### src/rtl/scr_stack_ctrl.sv
// scr_stack_ctrl
// Command-driven controller in front of a 256 x 10-bit scratch RAM. It owns
// the stack pointer and drives the RAM address, write data and write enable.
// Supported commands are PUSH/POP, direct LD/ST, SP_LOAD and a full-RAM CLEAR
// sweep. Stack depth (0..256) is tracked separately from SP, so that
// overflow and underflow are judged on depth alone.
//
// Ports
//   CLK        in   system clock, rising edge
//   RST        in   asynchronous reset, active high
//   CMD_VALID  in   command strobe (ignored while BUSY)
//   CMD[2:0]   in   000 NOP, 001 PUSH, 010 POP, 011 SP_LOAD, 100 LD, 101 ST,
//                   110 CLEAR, 111 reserved (NOP)
//   DIN[9:0]   in   write data for PUSH/ST
//   ADDR[7:0]  in   LD/ST address, or the new SP for SP_LOAD
//   SCR_DATA   in   RAM read data (combinational from SCR_ADDR)
//   SCR_ADDR   out  RAM address
//   SCR_DIN    out  RAM write data
//   SCR_WE     out  RAM write enable
//   DOUT       out  registered POP/LD result
//   DOUT_VALID out  one-cycle pulse when DOUT updates
//   SP         out  stack pointer
//   BUSY       out  high during the CLEAR sweep
//   ERR        out  sticky flag set by a rejected PUSH (full) or POP (empty)
//
// state    | meaning
// ---------+--------------------------------------------------
// ST_IDLE  | accepting commands, one per cycle
// ST_CLEAR | writing zero to addresses 0..255, commands dropped

module scr_stack_ctrl (
   input  logic       CLK,
   input  logic       RST,
   input  logic       CMD_VALID,
   input  logic [2:0] CMD,
   input  logic [9:0] DIN,
   input  logic [7:0] ADDR,
   input  logic [9:0] SCR_DATA,
   output logic [7:0] SCR_ADDR,
   output logic [9:0] SCR_DIN,
   output logic       SCR_WE,
   output logic [9:0] DOUT,
   output logic       DOUT_VALID,
   output logic [7:0] SP,
   output logic       BUSY,
   output logic       ERR
);

   localparam logic [2:0] CMD_PUSH    = 3'b001;
   localparam logic [2:0] CMD_POP     = 3'b010;
   localparam logic [2:0] CMD_SP_LOAD = 3'b011;
   localparam logic [2:0] CMD_LD      = 3'b100;
   localparam logic [2:0] CMD_ST      = 3'b101;
   localparam logic [2:0] CMD_CLEAR   = 3'b110;

   typedef enum logic {ST_IDLE, ST_CLEAR} state_t;

   state_t     state;
   logic [8:0] depth;
   logic [7:0] counter;
   logic       accept;
   logic       full;
   logic       empty;
   logic       we_raw;

   assign accept = CMD_VALID && (state == ST_IDLE);
   assign full   = (depth == 9'd256);
   assign empty  = (depth == 9'd0);

   // RAM port is combinational so PUSH/ST write on the accepting edge.
   always_comb begin
      SCR_ADDR = SP;
      SCR_DIN  = 10'd0;
      we_raw   = 1'b0;
      if (state == ST_CLEAR) begin
         SCR_ADDR = counter;
         we_raw   = 1'b1;
      end else if (accept) begin
         case (CMD)
            CMD_PUSH: begin
               SCR_ADDR = SP - 8'd1;
               SCR_DIN  = DIN;
               we_raw   = !full;
            end
            CMD_POP: SCR_ADDR = SP;
            CMD_LD:  SCR_ADDR = ADDR;
            CMD_ST: begin
               SCR_ADDR = ADDR;
               SCR_DIN  = DIN;
               we_raw   = 1'b1;
            end
            default: ;
         endcase
      end
   end

   // Command inputs may toggle while reset is held; keep the RAM untouched.
   assign SCR_WE = we_raw && !RST;

   always_ff @(posedge CLK or posedge RST) begin
      if (RST) begin
         state      <= ST_IDLE;
         SP         <= 8'd0;
         depth      <= 9'd0;
         counter    <= 8'd0;
         DOUT       <= 10'd0;
         DOUT_VALID <= 1'b0;
         BUSY       <= 1'b0;
         ERR        <= 1'b0;
      end else begin
         DOUT_VALID <= 1'b0;
         case (state)
            ST_IDLE: begin
               if (CMD_VALID) begin
                  case (CMD)
                     CMD_PUSH: begin
                        if (full) begin
                           ERR <= 1'b1;
                        end else begin
                           SP    <= SP - 8'd1;
                           depth <= depth + 9'd1;
                        end
                     end
                     CMD_POP: begin
                        if (empty) begin
                           ERR <= 1'b1;
                        end else begin
                           DOUT       <= SCR_DATA;
                           DOUT_VALID <= 1'b1;
                           SP         <= SP + 8'd1;
                           depth      <= depth - 9'd1;
                        end
                     end
                     CMD_SP_LOAD: begin
                        SP    <= ADDR;
                        depth <= 9'd0;
                        ERR   <= 1'b0;
                     end
                     CMD_LD: begin
                        DOUT       <= SCR_DATA;
                        DOUT_VALID <= 1'b1;
                     end
                     CMD_CLEAR: begin
                        state   <= ST_CLEAR;
                        counter <= 8'd0;
                        BUSY    <= 1'b1;
                     end
                     default: ;
                  endcase
               end
            end
            ST_CLEAR: begin
               counter <= counter + 8'd1;
               if (counter == 8'hFF) begin
                  state <= ST_IDLE;
                  BUSY  <= 1'b0;
                  SP    <= 8'd0;
                  depth <= 9'd0;
                  ERR   <= 1'b0;
               end
            end
            default: state <= ST_IDLE;
         endcase
      end
   end

endmodule

### config.mk
export PLATFORM = asap7
export DESIGN_NAME = scr_stack_ctrl
export DESIGN_NICKNAME = d
export VERILOG_FILES = /design/src/rtl/scr_stack_ctrl.sv
export SDC_FILE = /design/constraint.sdc
export NUM_CORES = 1
export LEC_CHECK = 0
export BUFFER_PORTS_ARGS = -buffer_cell BUFx4_ASAP7_75t_R
export CORE_MARGIN = 1
export CORE_UTILIZATION = 44
export CORNER = TC
export CTS_BUF_LIST = BUFx2_ASAP7_75t_R
export DETAILED_ROUTE_END_ITERATION = 8
export GPL_ROUTABILITY_DRIVEN = 0
export GPL_TIMING_DRIVEN = 0
export PLACE_DENSITY = 0.73
export SLEW_MARGIN = 25
export SYNTH_ARGS = -nofsm -noshare
export SYNTH_HDL_FRONTEND = slang
export SYNTH_SLANG_ARGS = --single-unit
### constraint.sdc
# times in ps, capacitances in fF
create_clock -name CLK -period 470 [get_ports CLK]
set_input_delay 70.5 -clock CLK [delete_from_list [all_inputs] [get_ports CLK]]
set_output_delay 70.5 -clock CLK [all_outputs]
set_load 1 [all_outputs]
Word-level counts from Yosys, hierarchy flattened
Cells that the tools add are included.
- memory bits (writable): 0
- latch bits: 0
- logic and storage cells: 87
- register bits after elaboration: 39
- output and inout bits: 40
- memory bits (read-only): 0
- bits of input ports: 34
- memories: 0
- multiply operators: 0
- bitwise logic cells: 1
- add/sub/neg operators: 5
- eq/ne operators: 17
- mux-type cells: 43
- shifts and indexed selects: 0
- magnitude comparators: 0
- reduce and logical (&&, ||, !) cells: 13
- div/mod/pow operators: 0
- operator list (kind ; count):
    two-way mux 8 bit ; 8
    one-hot mux 8 bit (2 select lines) ; 3
    two-way mux 10 bit ; 4
    two-way mux 9 bit ; 4
    one-hot mux 9 bit (3 select lines) ; 1
    one-hot mux 8 bit (3 select lines) ; 1
    one-hot mux 10 bit (2 select lines) ; 1
    one-hot mux 9 bit (2 select lines) ; 1
    adder 8 x 1 -> 8 bit (second input constant) ; 2
    two-way mux 1 bit ; 14
    != test 3 bit (second input constant) ; 4
    one-hot mux 1 bit (2 select lines) ; 5
    AND reduction 5 bit ; 2
    adder 9 x 1 -> 9 bit (second input constant) ; 1
    == test 3 bit (second input constant) ; 3
    == test 9 bit (second input constant) ; 1
    logical NOT 9 bit ; 1
    subtractor 9 x 1 -> 9 bit (second input constant) ; 1
    == test 8 bit (second input constant) ; 1
    subtractor 8 x 1 -> 8 bit (second input constant) ; 1
    == test 3 x 2 -> 1 bit (second input constant) ; 2
    != test 2 x 1 -> 1 bit (second input constant) ; 2
    != test 2 bit (second input constant) ; 2
    != test 4 x 1 -> 1 bit (second input constant) ; 1
    other kinds (10) ; 13

Logic depth before layout (Yosys ltp)
- depth after elaboration: 6
- mapped depth: 14
- depth with buffers taken out: 12

Worst setup path before layout
Ideal clock, no wire load.
- kind: input to register
- start point: input port CMD[1]
- end point: register depth[5]
- stages: 14
- arrival time: 442.4 ps
- library setup time: 18.8 ps
- required time: 451.2 ps
- path slack: 8.8 ps
- path buffers: 2
- cells stage by stage: BUFx3 INVx1 OR3x1 BUFx2 INVx2 FAx1 INVx1 FAx1 INVx1 OR5x1 OA21x2 XNOR2x2 AND3x1 AO21x2
- longest elaborated chain between the ends: 4
- ends and longest elaborated chain (element ; line ; RTL):
    from (decl) ; 35 ; input logic [2:0] CMD,
    == test 3 x 2 -> 1 bit / == test 3 x 1 -> 1 bit (equally long branches) ; 115 ; case (CMD)
    one-hot mux 9 bit (3 select lines) ; 115 ;
    two-way mux 9 bit ; 114 ; if (CMD_VALID) begin
    one-hot mux 9 bit (2 select lines) ; 112 ; case (state)
    to (signal assigned) ; 121 ; depth <= depth + 9'd1;
    to (signal assigned) ; 131 ; depth <= depth - 9'd1;
    to (decl) ; 59 ; logic [8:0] depth;
Parallel ways exist; a longest one is shown, timed or not. The select of a mux whose other input is x is not followed.
A chain may end at the register's enable or synchronous reset.

Final worst setup path
Ends and elaborated chain as after synthesis.

==> out/qor.csv <==
metric,value,unit
kind of critical path,in2reg,
"Req. time, crit path",510,ps
clock tree sinks,39,
Worst-Margin Slew,102,ps
GR Util All Layers,9.45,%
CTS tree,built,
H-Tree Depth,2,
CP Launch Point,CMD[1],
most common library cell in the layout ignoring fill and taps,BUFx4,
vias per cell,7.15,
placed cells,522,
final net count,493,
drt drc,0,
Worst R2R Start,depth[1]$_DFFE_PP0P_,
Final Slew Violations,0,
"IR drop worst, VDD",0.00271,V
Tmin final,457,ps
CP Launch Type,primary input,
post-synthesis sequential area ratio,34.3,%
Max Clk Rate,2190,MHz
Setup Skew,6.28,ps
"top cells by area, synth","DFFASRHQNx1, XNOR2x2, AO21x1",
asr flop ratio synth,100,%
Worst-Skew Late Latency,57,ps
Die H,11.9,µm
number of DRC markers in iteration 0,96,
Mapped Cells,339,
PD cells,8880,mW/mm²
"Avg Cell Area, Syn",0.127,µm²
Hold Fails Final Rpt,0,
period utilization,97.3,%
"Cell Area, Synth",43.1,µm²
Syn-to-layout area delta,27.8,%
post-synth top area share,34.3,%
post-synth top area cell,DFFASRHQNx1,
Setup Buffers After CTS,0,
std cell rows,36,
FF-to-FF path depth,10,
Die Wd,11.9,µm
root buffer cell,BUFx2,
critical path capture point type,flip-flop,
Routed WL per cell,2.01,µm
Max-Cap Viols,0,
"Reg clk slew, reported paths",43,ps
fin worst setup slack,12.9,ps
post-detailed-routing wire length,1070,µm
Leakage Power,48.0,nW
Hold WC Path Type,in2async,
distinct cell type count after synthesis,38,
CTS max path bufs,2,
highest-count cells in the layout ignoring fill and taps,"BUFx4, INVx1, DFFASRHQNx1, TIEHIx1, AO21x1",
initial core utilization,45.2,%
Final ANT Viol Nets,0,
Overflow after GRT,0,
share of post-route cells with drive strength above 1,42.8,%
CTS buffer count,5,
reg2reg end,depth[5]$_DFFE_PP0P_,
port bufs,72,
dpl hpwl,815,µm
largest net degree at the start of global routing,22,
post-CTS sizing,0,
final setup fails,0,
cts hold-fix bufs,0,
vias in the first global route,3511,
Synth Warn #,1,
core area,95.5,µm²
DR pass1 iterations,3,
diode count,0,
RSZ-0062 raised after global routing,false,
outcome,finished clean,
crit-path max FO,10,
CP Capture Point,depth[5]$_DFFE_PP0P_,
Synth Register Bits,39,
Die Area,142,µm²
global-route wire length before repair,1690,µm
Slew headroom,68.1,%
Worst R2R Setup Slack,82,ps
Most used DFF post-synth,DFFASRHQNx1,
fin cells,530,
total number of vias,3788,
pre-CTS setup slack,-37.4,ps
number of top-level pins,74,
critical path arrival,497,ps
## synthesized netlist by cell type, types with 4 or more instances
library cell	n
OR2x2	14
INVx1	52
AO21x1	28
OR4x1	4
OA21x2	23
NOR2x1	5
XNOR2x2	16
OR5x1	4
AO22x1	5
AND4x1	9
AND2x2	21
AO221x1	5
DFFASRHQNx1	39
AO21x2	4
OAI21x1	13
AND5x1	6
AND3x1	16
BUFx2	13
OR3x1	17
BUFx6f	4
NAND2x1	12
AND4x2	5
## state kept, by name, summed over array words and instances, names as in the netlist
register,flops
BUSY,1
ERR,1
DOUT_VALID,1
DOUT,10
SP,8
state,1
counter,8
depth,9
## metal layers
| layer | wire length (µm) | up-vias | track usage [%] | share of wire [%] |
|---|---|---|---|---|
| M2 | 380 | 2072 | 22.1 | 36 |
| M1 | - | 1369 | - | - |
| M5 | 46 | 0 | 2.40 | 4.3 |
| M3 | 523 | 285 | 19.2 | 49 |
| M6 | 0 | 0 | 0 | 0 |
| M7 | 0 | - | 0 | 0 |
| M4 | 117 | 62 | 2.31 | 11 |
## where the power goes
group / switching (mW) / internal, mW
Sequential: 0.0299 / 0.132
Clock: 0.0373 / 0.0138
Combinational: 0.118 / 0.158
## stage by stage
step           utilization [%]  area (µm²)  setup TNS (ps)  power, mW  hold WS [ps]
4_1_cts                   57.7        55.1               0      0.491          35.1
6_report                  57.7        55.1               0      0.489          35.6
2_1_floorplan                -        44.8               0      0.359          56.1
3_3_place_gp              56.8        54.3           -44.7      0.438          58.5
5_1_grt                   57.7        55.1               0      0.509          34.9
3_5_place_dp              57.1        54.5           -49.3      0.441          59.0
## critical path: stages
cell	delay (ps)
BUFx3	21
INVx1	37
OR3x1	26
BUFx2	30
INVx2	31
FAx1	40
INVx1	28
FAx1	47
INVx1	23
OR5x1	46
OA21x2	21
XNOR2x2	28
AND3x1	24
AO21x2	17
## logic make-up (layout without fill, tap and decap cells)
group	after synthesis	after routing	share of synthesized area (%)
buf+inv	72	153	9.77
flops	39	39	34.3
simple gates	116	116	25.2
other cells	1	39	0.101
xor+xnor	16	16	5.95
fa+ha+maj	2	2	0.946
compound gates	93	93	23.8
## layout make-up
| class | count | area, µm² |
|---|---|---|
| buffer | 19 | 1.88 |
| clock buffer | 5 | 0.365 |
| clock inverter | 3 | 0.233 |
| fill | 538 | 40.4 |
| inverter | 53 | 2.35 |
| multi-input combinational | 227 | 24.1 |
| sequential | 39 | 14.8 |
| tap | 72 | 2.10 |
| tie | 39 | 1.71 |
| timing repair buffer | 73 | 7.61 |
## worst min-delay path by stage
stage	slack, ps	endpoint	cells after the start
global route	35	BUSY$_DFFE_PP0P_	2
floorplan	56	BUSY$_DFFE_PP0P_	1
detailed placement	59	BUSY$_DFFE_PP0P_	1
global placement	58	BUSY$_DFFE_PP0P_	1
CTS	35	BUSY$_DFFE_PP0P_	2
finish	36	BUSY$_DFFE_PP0P_	2
No activity file was read; power rests on OpenSTA's default activity.
